File: config.mk
export PLATFORM = ihp-sg13g2
export DESIGN_NAME = pet_stat_bank
export DESIGN_NICKNAME = d
export VERILOG_FILES = /design/src/rtl/pet_pkg.sv /design/src/rtl/pet_tick_gen.sv /design/src/rtl/pet_stat_bank.sv
export SDC_FILE = /design/constraint.sdc
export NUM_CORES = 1
export LEC_CHECK = 0
export BUFFER_PORTS_ARGS = -buffer_cell sg13g2_buf_2
export CAP_MARGIN = 20
export CORE_MARGIN = 35
export CORE_UTILIZATION = 66
export CTS_CLUSTER_DIAMETER = 120
export DETAILED_ROUTE_END_ITERATION = 10
export GPL_ROUTABILITY_DRIVEN = 0
export HOLD_SLACK_MARGIN = 0.06
export PLACE_DENSITY_LB_ADDON = 0.12
export SETUP_SLACK_MARGIN = 0.5
export SYNTH_ARGS = -nofsm -noshare
export SYNTH_HDL_FRONTEND = slang
export SYNTH_SLANG_ARGS = --single-unit
File: constraint.sdc
create_clock -name clk -period 3.65 [get_ports clk]
set_input_delay 0.73 -clock clk [delete_from_list [all_inputs] [get_ports clk]]
set_output_delay 0.73 -clock clk [all_outputs]
set_load 0.02 [all_outputs]
File: src/rtl/pet_pkg.sv
// Shared opcodes, mood codes, scan FSM state and mood encoding helper for pet_stat_bank.
package pet_pkg;

  localparam logic [1:0] OP_ADD = 2'b00;
  localparam logic [1:0] OP_SUB = 2'b01;
  localparam logic [1:0] OP_SET = 2'b10;
  localparam logic [1:0] OP_NOP = 2'b11;

  localparam logic [1:0] MOOD_HAPPY    = 2'b00;
  localparam logic [1:0] MOOD_OK       = 2'b01;
  localparam logic [1:0] MOOD_SAD      = 2'b10;
  localparam logic [1:0] MOOD_CRITICAL = 2'b11;

  typedef enum logic {ST_IDLE, ST_SCAN} state_t;

  function automatic logic [1:0] mood_of(input logic [4:0] n_low, input logic all_zero);
    if (all_zero)         return MOOD_CRITICAL;
    else if (n_low == '0) return MOOD_HAPPY;
    else if (n_low < 5'd3) return MOOD_OK;
    else                  return MOOD_SAD;
  endfunction

endpackage

File: src/rtl/pet_tick_gen.sv
// Decay tick prescaler: counts 0..TICK_DIV-1, tick is high while the count sits at TICK_DIV-1.
module pet_tick_gen #(
  parameter int unsigned TICK_DIV = 10_000_000
) (
  input  logic i_clk,
  input  logic i_rst_n,
  output logic o_tick
);

  localparam int unsigned   CW   = (TICK_DIV > 1) ? $clog2(TICK_DIV) : 1;
  localparam logic [CW-1:0] LAST = CW'(TICK_DIV - 1);

  logic [CW-1:0] r_cnt;

  always_ff @(posedge i_clk or negedge i_rst_n) begin
    if (!i_rst_n)           r_cnt <= '0;
    else if (r_cnt == LAST) r_cnt <= '0;
    else                    r_cnt <= r_cnt + CW'(1);
  end

  assign o_tick = (r_cnt == LAST);

endmodule

File: src/rtl/pet_stat_bank.sv
// Bank of saturating pet stats with command handshake and per-tick random decay scan.
// Optional macro PET_DEATH_EN adds a dead latch after 8 ticks with every stat at zero.
module pet_stat_bank
  import pet_pkg::*;
#(
  parameter int unsigned NUM_STATS = 6,
  parameter int unsigned STAT_W    = 4,
  parameter int unsigned TICK_DIV  = 10_000_000,
  parameter logic [31:0] INIT_VAL  = 32'hF,
  parameter int unsigned LOW_THR   = 4,
  parameter int unsigned IDX_W     = 4
) (
  input  logic                          clk,
  input  logic                          rst_n,
  input  logic [7:0]                    rand_in,
  input  logic                          cmd_valid,
  output logic                          cmd_ready,
  input  logic [1:0]                    cmd_op,
  input  logic [IDX_W-1:0]              cmd_idx,
  input  logic [STAT_W-1:0]             cmd_val,
  output logic                          cmd_err,
  output logic [NUM_STATS*STAT_W-1:0]   stats_flat,
  output logic [NUM_STATS-1:0]          low_flags,
  output logic [1:0]                    mood,
  output logic                          tick,
  output logic                          overrun
);

  localparam int unsigned          SI_W      = 4;
  localparam logic [STAT_W-1:0]    INIT_S    = INIT_VAL[STAT_W-1:0];
  localparam logic [STAT_W:0]      LOW_T     = (STAT_W+1)'(LOW_THR);
  localparam logic [NUM_STATS-1:0] INIT_LOW  = ({1'b0, INIT_S} < LOW_T) ? '1 : '0;
  localparam logic [1:0]           INIT_MOOD = mood_of(INIT_LOW[0] ? 5'(NUM_STATS) : 5'd0,
                                                       INIT_S == '0);

  state_t               r_state;
  logic [SI_W-1:0]      r_idx;
  logic [7:0]           r_rsnap;
  logic                 r_pending;
  logic                 r_overrun;
  logic                 r_cmd_err;
  logic [STAT_W-1:0]    r_stats     [NUM_STATS];
  logic [STAT_W-1:0]    w_stats_nxt [NUM_STATS];
  logic [NUM_STATS-1:0] r_low;
  logic [NUM_STATS-1:0] w_low;
  logic [1:0]           r_mood;
  logic [4:0]           w_nlow;
  logic                 w_all_zero;
  logic                 w_tick;
  logic                 w_accept;
  logic                 w_idx_bad;
  logic                 w_dead;

  function automatic logic [STAT_W-1:0] sat_add(input logic [STAT_W-1:0] a,
                                                input logic [STAT_W-1:0] b);
    logic [STAT_W:0] s;
    s = {1'b0, a} + {1'b0, b};
    return s[STAT_W] ? '1 : s[STAT_W-1:0];
  endfunction

  pet_tick_gen #(.TICK_DIV(TICK_DIV)) u_tick (
    .i_clk   (clk),
    .i_rst_n (rst_n),
    .o_tick  (w_tick)
  );

`ifdef PET_DEATH_EN
  logic [3:0] r_zero_ticks;
  logic       r_dead;

  always_ff @(posedge clk or negedge rst_n) begin
    if (!rst_n) begin
      r_zero_ticks <= '0;
      r_dead       <= 1'b0;
    end else begin
      if (!w_all_zero)                        r_zero_ticks <= '0;
      else if (w_tick && r_zero_ticks != 4'd8) r_zero_ticks <= r_zero_ticks + 4'd1;
      if (r_zero_ticks == 4'd8)               r_dead <= 1'b1;
    end
  end

  assign w_dead = r_dead;
`else
  assign w_dead = 1'b0;
`endif

  assign cmd_ready = (r_state == ST_IDLE) && !w_dead;
  assign w_accept  = cmd_valid && cmd_ready;
  assign w_idx_bad = 32'(cmd_idx) >= NUM_STATS;

  // Commands only land in IDLE and decay only in SCAN, so one next-state path covers both.
  always_comb begin
    for (int unsigned i = 0; i < NUM_STATS; i++) begin
      w_stats_nxt[i] = r_stats[i];
      if (w_accept && !w_idx_bad && cmd_idx == IDX_W'(i)) begin
        case (cmd_op)
          OP_ADD:  w_stats_nxt[i] = sat_add(r_stats[i], cmd_val);
          OP_SUB:  w_stats_nxt[i] = (r_stats[i] > cmd_val) ? r_stats[i] - cmd_val : '0;
          OP_SET:  w_stats_nxt[i] = cmd_val;
          default: w_stats_nxt[i] = r_stats[i];
        endcase
      end else if (r_state == ST_SCAN && r_idx == SI_W'(i) && r_rsnap[i % 8]
                   && r_stats[i] != '0) begin
        w_stats_nxt[i] = r_stats[i] - STAT_W'(1);
      end
    end
  end

  always_comb begin
    w_low      = '0;
    w_nlow     = '0;
    w_all_zero = 1'b1;
    for (int unsigned i = 0; i < NUM_STATS; i++) begin
      w_low[i] = ({1'b0, r_stats[i]} < LOW_T);
      if (w_low[i])          w_nlow = w_nlow + 5'd1;
      if (r_stats[i] != '0)  w_all_zero = 1'b0;
    end
  end

  always_ff @(posedge clk or negedge rst_n) begin
    if (!rst_n) begin
      r_state   <= ST_IDLE;
      r_idx     <= '0;
      r_rsnap   <= '0;
      r_pending <= 1'b0;
      r_overrun <= 1'b0;
      r_cmd_err <= 1'b0;
      r_stats   <= '{default: INIT_S};
      r_low     <= INIT_LOW;
      r_mood    <= INIT_MOOD;
    end else begin
      r_stats   <= w_stats_nxt;
      r_low     <= w_low;
      r_mood    <= w_dead ? MOOD_CRITICAL : mood_of(w_nlow, w_all_zero);
      r_cmd_err <= w_accept && w_idx_bad;
      case (r_state)
        ST_IDLE: begin
          if ((w_tick || r_pending) && !w_dead) begin
            r_rsnap   <= rand_in;
            r_pending <= 1'b0;
            r_idx     <= '0;
            r_state   <= ST_SCAN;
          end
        end
        ST_SCAN: begin
          // One tick may queue behind a scan; a second one is dropped and flagged.
          if (w_tick) begin
            if (r_pending) r_overrun <= 1'b1;
            else           r_pending <= 1'b1;
          end
          if (r_idx == SI_W'(NUM_STATS - 1)) r_state <= ST_IDLE;
          else                               r_idx   <= r_idx + SI_W'(1);
        end
        default: r_state <= ST_IDLE;
      endcase
    end
  end

  always_comb begin
    stats_flat = '0;
    for (int unsigned i = 0; i < NUM_STATS; i++)
      stats_flat[i*STAT_W +: STAT_W] = r_stats[i];
  end

  assign low_flags = r_low;
  assign mood      = r_mood;
  assign tick      = w_tick;
  assign overrun   = r_overrun;
  assign cmd_err   = r_cmd_err;

endmodule

* After elaboration in Yosys (flattened, before gate mapping)
Index checks and enable logic that the tools add are counted.
** Storage, ports and cells
- Register bits :: 70
- Bits of input ports :: 21
- Output and inout bits :: 36
- Logic and storage cells :: 187
** Operators by class
- Add/subtract/negate cells :: 25
- $lt $le $gt $ge :: 14
- Equality and inequality tests :: 22
- Muxes and demuxes :: 55
- Bitwise logic cells :: 1
- Reductions and logical operators :: 55
** Operators with widths (number)
- $mux 4 :: 26
- $pmux 4 s3 :: 6
- $add 4x4->5 :: 6
- $logic_and 1x1->1 :: 27
- $add 5x1->5 const B :: 5
- $mux 5 :: 5
- $add 24x1->24 const B :: 1
- $eq 24x24->1 const B :: 1
- $gt 4x4->1 :: 6
- $lt 4x3->1 const B :: 6
- $mux 24 :: 1
- $ne 4x1->1 const B :: 6
- $reduce_bool 4->1 :: 6
- $sub 4x1->4 const B :: 6
- $sub 4x4->4 :: 6
- $reduce_and 2->1 :: 9
- $eq 4x2->1 const B :: 4
- $eq 4x3->1 const B :: 4
- $reduce_bool 2->1 :: 6
- $mux 1 :: 11
- $eq 4x1->1 const B :: 2
- $logic_not 4->1 :: 2
- $pmux 4 s2 :: 1
- $mux 2 :: 3
- 14 further kinds :: 16

* Longest topological paths before layout
Gate-level depths: netlist of the first run.
- Word-level depth :: 16
- Mapped depth :: 9
- Depth with buffers taken out :: 7

* Hierarchy
From an unflattened synthesis of the first run, not the netlist that was laid out.
** Second synthesis, totals
- Cell total of the unflattened synthesis :: 805
- Area total of the unflattened synthesis :: 10482.8 um^2
** By module, submodules not included
- pet_stat_bank :: times used 1, cells an instance 700, area an instance 8421.6 um^2, seq. area each 2253.5 um^2
- pet_tick_gen :: times used 1, cells an instance 105, area an instance 2061.2 um^2, seq. area each 1175.7 um^2

* Least setup slack after synthesis of the first run
OpenSTA, ideal clock, no wires.
- Path type :: in2reg
- Start :: in cmd_val[0]
- End :: reg r_stats (netlist bit stats_flat[19])
- Setup time :: 138 ps
- Arrival :: 1696 ps
- Required time :: 3512 ps
- Path slack :: 1816 ps
- Stages on the path :: 9
- Path buffers :: 3
- Cells stage by stage :: buf_1 > buf_1 > buf_1 > and2_1 > nor2_1 > o21ai_1 > a22oi_1 > a21o_1 > a221oi_1
** On the way
- Cells in the longest elaborated chain, start to end :: 4
- Elaborated cells between the ends (all ways) :: 7
- Classes of those cells :: add/sub (2); order compare (1); mux (4)
** Ends and longest elaborated chain
- from (decl) :: line pet_stat_bank.sv:20 : input logic [STAT_W-1:0] cmd_val,
- $sub 4x4->4, or another cell as far along :: line pet_stat_bank.sv:98 : OP_SUB: w_stats_nxt[i] = (r_stats[i] > cmd_val) ? r_stats[i] - cmd_val : '0;
- $mux 4 (on tied branches) :: line pet_stat_bank.sv:98, pet_stat_bank.sv:58
- $pmux 4 s3 (*) :: line pet_stat_bank.sv:96 : case (cmd_op)
- $mux 4 (*) :: line pet_stat_bank.sv:95 : if (w_accept && !w_idx_bad && cmd_idx == IDX_W'(i)) begin
- to (signal assigned) :: line pet_stat_bank.sv:132 : r_stats <= w_stats_nxt;
- to (decl) :: line pet_stat_bank.sv:42 : logic [STAT_W-1:0] r_stats [NUM_STATS];
Every way passes the cells marked *; elsewhere a longest branch is shown, timed or not.
A chain may end at the register's enable or synchronous reset.

* Final worst setup path of the first run
- Start :: reg u_tick.r_cnt[0]
- End :: out tick
** On the way
- Cells in the longest elaborated chain, start to end :: 1
** Ends and longest elaborated chain
- from (decl) :: line pet_tick_gen.sv:13 : logic [CW-1:0] r_cnt;
- from (signal assigned) :: line pet_tick_gen.sv:18 : else r_cnt <= r_cnt + CW'(1);
- $eq 24x24->1 :: line pet_tick_gen.sv:21 : assign o_tick = (r_cnt == LAST);
- to (decl) :: line pet_stat_bank.sv:25 : output logic tick,
No other way between the ends.

==> impl_metrics.yaml, run 1 <==
outcome:
  status: "finished, violations left"
  violations: "max-fanout violations"
cells_and_area:
  nets: 868
  final_util_pct: 74.1
  diodes: 0
  syn_to_final_growth_pct: 8.88
  fill_cells: 722
  drive_gt1_share_pct: 8.89
  design_area_um2: 11100
cts:
  cts_resized: 0
  postCtsHoldBufs: 0
  htree_levels: 4
  cts_max_path_buffers: 2
  cts_setup_buffers: 0
  numCtsBuffers: 17
  clkLatencyLatePin_ps: 330
  cts_sinks: 70
  cts_tree: "built"
  path_clk_slew_ps: 30
  clock-root-buffer: "buf_4"
placed_design:
  place_area_um2: 10700
  portBuffers: 54
  dp_hpwl_mm: 18.4
routing:
  vias_per_cell: 7.05
  wirelength_mm: 23.5
  drt_first_pass_iters: 5
  via_count: 6032
  remaining_drc_errors: 0
  drt_iter0_drc: 508
  ant_nets: 0
  wl_per_cell_um: 27.4
power_and_ir_drop:
  switching_share_pct: 31.1
  seqPwrFrac_pct: 46.8
  power.switching_mw: 0.822
  p_int_mw: 1.82
  ir_drop_v: 0.00319
  p_comb_share_pct: 31.8
  clkPwrFrac_pct: 21.4
  powerDensity_nw_per_um2: 237
  p_leak_nw: 299
yosys:
  synth_comb_area_leader: "simple AND/OR/NAND/NOR gates"
  synth-seq-cells: 70
  synth-compound-area-share_pct: 19.5
  ys_types: 32
  ys_top_cells_by_area: "dfrbpq_1, xnor2_1, a21oi_1"
  synth_mux_area_share_pct: 1.60
  syn-num-nets: 795
  syn_avg_cell_area_um2: 13.2
  yosysMostFrequentCell: "dfrbpq_1"
  synth_commonest_cells: "dfrbpq_1, nor2_1, buf_1, a21oi_1, nand2_1"
  yosysSeqAreaShare_pct: 33.5
  yosys.area.top_type: "dfrbpq_1"
  synth_cells: 774
  ys_warn_count: 1
  yosysTopAreaCellShare_pct: 33.5
  synth_xor_area_share_pct: 8.93
  synthSimpleGateAreaFrac_pct: 29.0
  netlist_area_um2: 10200
  ys.flop_type: "dfrbpq_1"
timing:
  tightest_slew_ps: 494
  fin_crit_sh_pct: 64.4
  setup_tns_ps: 0
  maxSlewViolCount: 0
  max_freq_mhz: 425
  period_minus_slack_ps: 2350
  relSlewSlack_pct: 80.3
  finClkSkew_ps: 4.81
  drv_fanout: 1
  setup_viol: 0
  rsz0062_at_grt: "no"
  finalHoldViolCount: 0
floorplan:
  ios: 57
  fp.dieH_um: 195
  taps: 0
  dieArea_um2: 37800
  rows: 32
  start_util_pct: 68.1
  core_area_um2: 15000
  die_w_um: 195
setup_path:
  crit_path_start_kind: "flip-flop"
  cp_max_fo: 5
  crit_type: "reg -> out"
  critPathRequiredTime_ps: 2920
  cp.arrival_ps: 1620
  cp-end-kind: "primary output"
global_route:
  grt_start_max_net_pins: 17
  antenna_found_initial: 0
  overflow: 0
  grt_usage_pct: 8.04
  first_global_vias: 5686
  grt_first_pass_wirelength_mm: 37.1
run:
  drv_cap: 0
hold_path:
  hold_path.class: "reg -> reg"
critical path, cell delays in order (launching register included):
cell and delay, ps:
dfrbpq_1 230, and4_1 260, nand4_1 330, nor4_2 310
buf_2 170
cell type report:
cell class                 count  area, um^2  share of cell area, %
inverter                      45         245                   2.20
timing repair buffer         121         976                   8.76
sequential                    70        3430                   30.8
clock buffer                  17         392                   3.52
clock inverter                10        54.4                  0.488
multi-input combinational    592        6050                   54.3
placed cells by master, fill, tap and decap left out, types with 16 or more instances in the layout:
cell and n:
nand4_1 18, nor3_1 20, dfrbpq_1 70, a21o_1 20, inv_1 55, a221oi_1 33
o21ai_1 57, nor2_1 68, nand3_1 35, a21oi_1 61, buf_8 16, xnor2_1 49
buf_1 67, and2_1 22, nand2b_1 30, nand2_1 60, a22oi_1 18, buf_2 54
nor2b_1 23, nor4_1 16
worst paths after layout:
| kind | startpoint | end | slack [ps] | cells after the start |
|---|---|---|---|---|
| max | u_tick.r_cnt[0] | tick | 1300 | 4 |
| min | u_tick.r_cnt[3] | u_tick.r_cnt[3] | 290 | 1 |
| max reg2reg | u_tick.r_cnt[0] | r_idx[0] | 1830 | 7 |
| min reg2reg | u_tick.r_cnt[3] | u_tick.r_cnt[3] | 290 | 1 |
| max in group asynchronous | rst_n | low_flags[3] | 2260 | 4 |
| min in group asynchronous | rst_n | u_tick.r_cnt[2] | 630 | 1 |
logic make-up after synthesis:
family,Yosys count
simple gates,331
compound gates,189
xor+xnor,63
mux,9
flops,70
buf+inv,112
routing by layer:
| metal | wire length [um] | GRT usage [%] | vias to the layer above |
|---|---|---|---|
| Metal2 | 11200 | 20.2 | 2763 |
| Metal4 | 1890 | 0.258 | 8 |
| Metal3 | 10300 | 12.5 | 362 |
| Metal1 | - | - | 2899 |
| Metal5 | 64 | 0 | - |
state kept, by name (all words and copies together) (netlist names):
signal and count:
low_flags 6, overrun 1, r_rsnap 6, r_state 1, r_idx 4, u_tick.r_cnt 24, r_pending 1, stats_flat 24
mood 2, cmd_err 1
power by group through the flow:
stage | logic (mW) | clock network (mW) | registers (mW)
final | 0.840 | 0.565 | 1.24
after global placement | 0.798 | 0 | 1.24
after global routing | 0.924 | 0.605 | 1.25
after CTS | 0.835 | 0.573 | 1.24
after floorplan | 0.626 | 0 | 1.20
after detailed placement | 0.828 | 0 | 1.25
per-stage QoR:
step | power, mW | setup WS, ps | hold WS, ps | instances
2_1_floorplan | 1.83 | 1820 | 259 | 774
4_1_cts | 2.64 | 1260 | 290 | 855
6_report | 2.64 | 1300 | 288 | 855
3_3_place_gp | 2.04 | 1380 | 268 | 828
5_1_grt | 2.78 | 1140 | 303 | 855
3_5_place_dp | 2.07 | 1400 | 282 | 828
No activity file was read; power rests on OpenSTA's default activity.
==> run 2, diff against run 1 <==
--- a/config.mk
+++ b/config.mk
@@ -8,7 +8,7 @@
 export BUFFER_PORTS_ARGS = -buffer_cell sg13g2_buf_2
 export CAP_MARGIN = 20
 export CORE_MARGIN = 35
-export CORE_UTILIZATION = 66
+export CORE_UTILIZATION = 55
 export CTS_CLUSTER_DIAMETER = 120
 export DETAILED_ROUTE_END_ITERATION = 10
 export GPL_ROUTABILITY_DRIVEN = 0
==> constraint.sdc (replaced) <==
create_clock -name clk -period 2.1 [get_ports clk]
set_input_delay 0.42 -clock clk [delete_from_list [all_inputs] [get_ports clk]]
set_output_delay 0.42 -clock clk [all_outputs]
set_load 0.02 [all_outputs]
==> run 2 against run 1 <==
The flow still finishes with violations (max-fanout violations). Sequential power rose by 73%. Largest power group unchanged. Non-clock buffer count rose by 43. Final area rose by 3.4%. Count of clock-buffer cells in the layout did not move. Final cell count rose by 5.0%. Largest cell class unchanged. Worst hold slack got worse by 20 ps. First-iteration DRC count fell by 0.59%. Die area rose by 13%. Highest routed layer unchanged. Via count fell by 0.53%. Critical path depth rose by 12. Global-route usage fell by 0.60 points. Sequential cell count did not move.
==> impl_metrics.yaml, run 2 (same netlist as run 1, synthesis figures left out) <==
setup_path:
  cp.arrival_ps: 1880
  path_common_cell: "buf_1"
  slowest_stage: "dfrbpq_2"
  critPathRequiredTime_ps: 2320
  cp_max_fo: 3
  crit_path_start_kind: "flip-flop"
  crit_type: "reg -> reg"
  path_buf_inv: 11
  max_stage_delay_ps: 190
  cp-end-kind: "flip-flop"
  crit_family: "buffers and inverters"
  path_cells: "nor4_2 -> nand4_1 -> buf_1 -> buf_1 -> buf_1 -> buf_2 -> buf_1 -> buf_1 -> buf_1 -> buf_2 -> buf_2 -> buf_1 -> buf_1 -> nor3_2 -> nor3_2 -> a21o_1"
placed_design:
  place_area_um2: 10800
  place_ws_ps: 317
  dp_hpwl_mm: 19.1
  portBuffers: 54
routing:
  wl_per_cell_um: 27.3
  dr_wl_metal4_mm: 1.41
  vias_per_cell: 6.68
  drt_first_pass_iters: 4
  wl_metal2_mm: 12.0
  ant_nets: 0
  drt_iter0_drc: 505
  wirelength_mm: 24.5
  metal3_length_mm: 11.0
  remaining_drc_errors: 0
  via_count: 6000
cts:
  cts_tree: "built"
  numCtsBuffers: 17
  cts_max_path_buffers: 2
  path_clk_slew_ps: 30
  postCtsHoldBufs: 0
  clock-root-buffer: "buf_4"
  clkLatencyLatePin_ps: 340
  cts_sinks: 70
  htree_levels: 4
floorplan:
  ios: 57
  start_util_pct: 56.8
  core_area_um2: 18000
  dieArea_um2: 42600
  rows: 35
  taps: 0
  die_w_um: 206
  fp.dieH_um: 206
cells_and_area:
  diodes: 0
  final_util_pct: 63.9
  layout_commonest_cell: "buf_1"
  drive_gt1_share_pct: 11.0
  syn_to_final_growth_pct: 12.6
  design_area_um2: 11500
  layout_common_cells: "buf_1, nor2_1, buf_2"
  nets: 911
timing:
  finalHoldViolCount: 0
  maxSlewViolCount: 0
  max_freq_mhz: 603
  drv_fanout: 1
  fin_crit_sh_pct: 79.0
  layout_setup_ws_ps: 441
  setup_viol: 0
  rsz0062_at_grt: "yes"
  period_minus_slack_ps: 1660
  setup_tns_ps: 0
  whs_ps: 268
  relSlewSlack_pct: 84.5
  tightest_slew_ps: 389
  finClkSkew_ps: 8.26
hold_path:
  hold_path.class: "in -> reg"
global_route:
  grt_usage_pct: 7.44
  first_global_vias: 5769
  grt_start_max_net_pins: 17
  overflow: 0
  antenna_found_initial: 0
  grt_first_pass_wirelength_mm: 37.4
outcome:
  status: "finished, violations left"
  violations: "max-fanout violations"
power_and_ir_drop:
  powerDensity_nw_per_um2: 400
  ir_drop_v: 0.00740
  p_leak_nw: 454
run:
  drv_cap: 0
==> run 2: cell types whose count changed in the layout (fill, tap and decap cells not counted) <==
cell and delta:
and4_2 +1, buf_2 +8, dfrbpq_1 -9, and2_1 -1, and4_1 -1, dfrbpq_2 +9, nor4_1 -2, nor4_2 +2
nor3_1 -2, nor3_2 +2, and2_2 +1, buf_1 +35
==> run 2: power breakdown <==
| part | internal (mW) | switching (mW) |
|---|---|---|
| registers | 2.02 | 0.128 |
| clock network | 0.588 | 0.406 |
| logic | 0.565 | 0.907 |
| total | 3.17 | 1.44 |
==> run 2: worst reg2reg max path: cells and delay by family (launching register included) <==
family | cells | stage delay, ps
compound gates | 1 | 110
buf+inv | 11 | 860
flops | 1 | 190
simple gates | 4 | 420
==> run 2: layout make-up <==
| cell class | instances | area [um^2] |
|---|---|---|
| multi-input cells | 592 | 6090 |
| inverters | 45 | 245 |
| clock buffers | 17 | 392 |
| repair buffers | 164 | 1300 |
| flip-flops and latches | 70 | 3450 |
| fillers | 1004 | 6500 |
| clock inverters | 10 | 54.4 |
==> run 2: routing by layer <==
metal	track usage, %	share of wire (%)	up-vias
Metal1	-	-	2987
Metal2	18.2	49	2737
Metal3	12.0	45	274
Metal4	0.154	5.8	2
Metal5	0	0.012	-
==> run 2: final timing paths <==
kind / startpoint / to / slack [ps] / depth (start not counted)
hold / removal: cmd_idx[3] / cmd_err / 270 / 3
setup / recovery: u_tick.r_cnt[14] / u_tick.r_cnt[7] / 440 / 16
max in group asynchronous: rst_n / low_flags[0] / 1270 / 3
hold reg to reg: overrun / overrun / 280 / 1
setup reg to reg: u_tick.r_cnt[14] / u_tick.r_cnt[7] / 440 / 16
min in group asynchronous: rst_n / u_tick.r_cnt[8] / 450 / 2
==> run 2: per-stage QoR <==
stage / total power, mW / cells
after detailed placement: 3.62 / 842
after global placement: 3.57 / 842
after CTS: 4.62 / 889
after global routing: 4.86 / 898
final: 4.61 / 898
after floorplan: 3.17 / 774
==> run 2: repair_timing <==
action                                  CTS  global route
pin swaps                                 4             7
setup buffers                            20             9
resized for setup                        10             8
endpoints found under the setup margin   10             8
==> run 3, diff against run 2 <==
==> constraint.sdc (replaced) <==
create_clock -name clk -period 1.5 [get_ports clk]
set_input_delay 0.3 -clock clk [delete_from_list [all_inputs] [get_ports clk]]
set_output_delay 0.3 -clock clk [all_outputs]
set_load 0.02 [all_outputs]
==> run 3 against run 2 <==
The flow finishes with violations (max-fanout violations, negative setup slack). Largest cell class unchanged. Routed wire length increased by 29%. Non-clock buffer count increased by 190. Die area unchanged. Critical path depth fell by 11. Worst setup slack got worse by 580 ps. Sequential power is 43% higher. Global-route usage is 1.5 points higher. Sequential share of layout area decreased by 6.4 points. Combinational power rose by 140%. First-iteration DRC count rose by 71%.
==> impl_metrics.yaml, run 3 (same netlist as run 1, synthesis figures left out) <==
setup_path:
  critPathRequiredTime_ps: 1200
  cp-end-kind: "primary output"
  crit_type: "reg -> out"
  cp_max_fo: 2
  cp.arrival_ps: 1340
  crit_path_start_kind: "flip-flop"
cts:
  cts_max_path_buffers: 2
  htree_levels: 4
  cts_tree: "built"
  path_clk_slew_ps: 40
  postCtsHoldBufs: 0
  clkLatencyLatePin_ps: 340
  cts_sinks: 70
  clock-root-buffer: "buf_4"
  numCtsBuffers: 17
floorplan:
  core_area_um2: 18000
  rows: 35
  dieArea_um2: 42600
  taps: 0
  fp.dieH_um: 206
  ios: 57
  die_w_um: 206
  start_util_pct: 56.8
cells_and_area:
  syn_to_final_growth_pct: 45.8
  layout_common_cells: "buf_1, buf_2, buf_8"
  nets: 1101
  layout_commonest_cell: "buf_1"
  diodes: 0
  regArea_um2: 3500
  design_area_um2: 14900
  drive_gt1_share_pct: 29.2
  layout.cells.non_filler: 1088
  multiInputGateArea_um2: 6440
  fill_cells: 626
global_route:
  grt_usage_pct: 8.92
  overflow: 0
  grt_first_pass_wirelength_mm: 44.3
  first_global_vias: 6552
  grt_start_max_net_pins: 17
  antenna_found_initial: 0
routing:
  ant_nets: 0
  via_count: 7419
  drt_iter0_drc: 866
  drt_first_pass_iters: 5
  vias_per_cell: 6.82
  remaining_drc_errors: 0
  wl_per_cell_um: 29.1
  wirelength_mm: 31.6
timing:
  layout_setup_ws_ps: -136
  setup_viol: 1
  maxSlewViolCount: 0
  drv_fanout: 1
  tightest_slew_ps: 278
  rsz0062_at_grt: "yes"
  finalHoldViolCount: 0
  period_minus_slack_ps: 1640
  fin_crit_sh_pct: 109
  max_freq_mhz: 611
  relSlewSlack_pct: 88.9
  finClkSkew_ps: 6.82
power_and_ir_drop:
  p_comb_share_pct: 44.2
  clkPwrFrac_pct: 17.7
  p_leak_nw: 350
  ir_drop_v: 0.00788
  powerDensity_nw_per_um2: 538
  p_int_mw: 5.47
  seqPwrFrac_pct: 38.1
  power.switching_mw: 2.56
  switching_share_pct: 31.9
placed_design:
  portBuffers: 54
  place_area_um2: 11400
  dpl.cell_count: 881
  dp_hpwl_mm: 19.4
outcome:
  status: "finished, violations left"
  violations: "max-fanout violations, negative setup slack"
run:
  drv_cap: 0
hold_path:
  hold_path.class: "in -> reg"
run 3: what timing repair did:
action | 4_1_cts | 5_1_grt
pin swaps | 70 | 44
endpoints found under the hold margin | 0 | 0
setup endpoints to repair | 82 | 83
setup buffers | 130 | 50
gates resized for setup | 219 | 63
run 3: through the flow:
step | total power [mW] | hold slack [ps] | setup slack, ps | setup TNS (ps) | util [%]
4_1_cts | 7.69 | 119 | -86.8 | -86.8 | 79.0
3_3_place_gp | 5.08 | 256 | 9.12 | 0 | 63.0
2_1_floorplan | 4.52 | 249 | 91.4 | 0 | -
3_5_place_dp | 5.15 | 261 | -25.7 | -25.8 | 63.0
6_report | 8.03 | 152 | -136 | -136 | 82.7
5_1_grt | 8.36 | 118 | -206 | -269 | 82.7
run 3: cell type report:
cell class              count  area share, %
multi-input cells         592           43.1
repair buffers            354           27.4
flip-flops and latches     70           23.4
inverters                  45           3.06
clock buffers              17           2.63
clock inverters            10          0.365
run 3: power by group through the flow:
stage	combinational (mW)	sequential, mW	clock, mW
global route	3.77	3.07	1.51
floorplan	1.60	2.92	0
detailed placement	2.11	3.04	0
CTS	3.23	3.04	1.41
global placement	2.05	3.03	0
finish	3.55	3.06	1.42
run 3: critical path, cell delays in order (launching register included):
cell and delay [ps]:
dfrbpq_2 190, nor4_2 160, nand4_1 190, nor4_2 230, buf_2 150, buf_8 80
run 3: per-layer routing:
| layer | vias to the layer above | global-route usage [%] | wire, um | part of all wire (%) |
|---|---|---|---|---|
| Metal3 | 612 | 13.1 | 12500 | 40 |
| Metal5 | - | 0 | 121 | 0.38 |
| Metal1 | 3380 | - | - | - |
| Metal4 | 19 | 0.504 | 4030 | 13 |
| Metal2 | 3408 | 23.3 | 15000 | 47 |
run 3: path summary, 6_finish.rpt:
check	from	to	cells after the start	slack (ps)
min in group asynchronous	rst_n	u_tick.r_cnt[13]	1	200
hold / removal	rand_in[3]	r_rsnap[3]	2	150
setup reg to reg	u_tick.r_cnt[16]	overrun	9	10
hold reg to reg	overrun	overrun	1	290
setup / recovery	u_tick.r_cnt[16]	tick	5	-140
max in group asynchronous	rst_n	stats_flat[23]	3	800
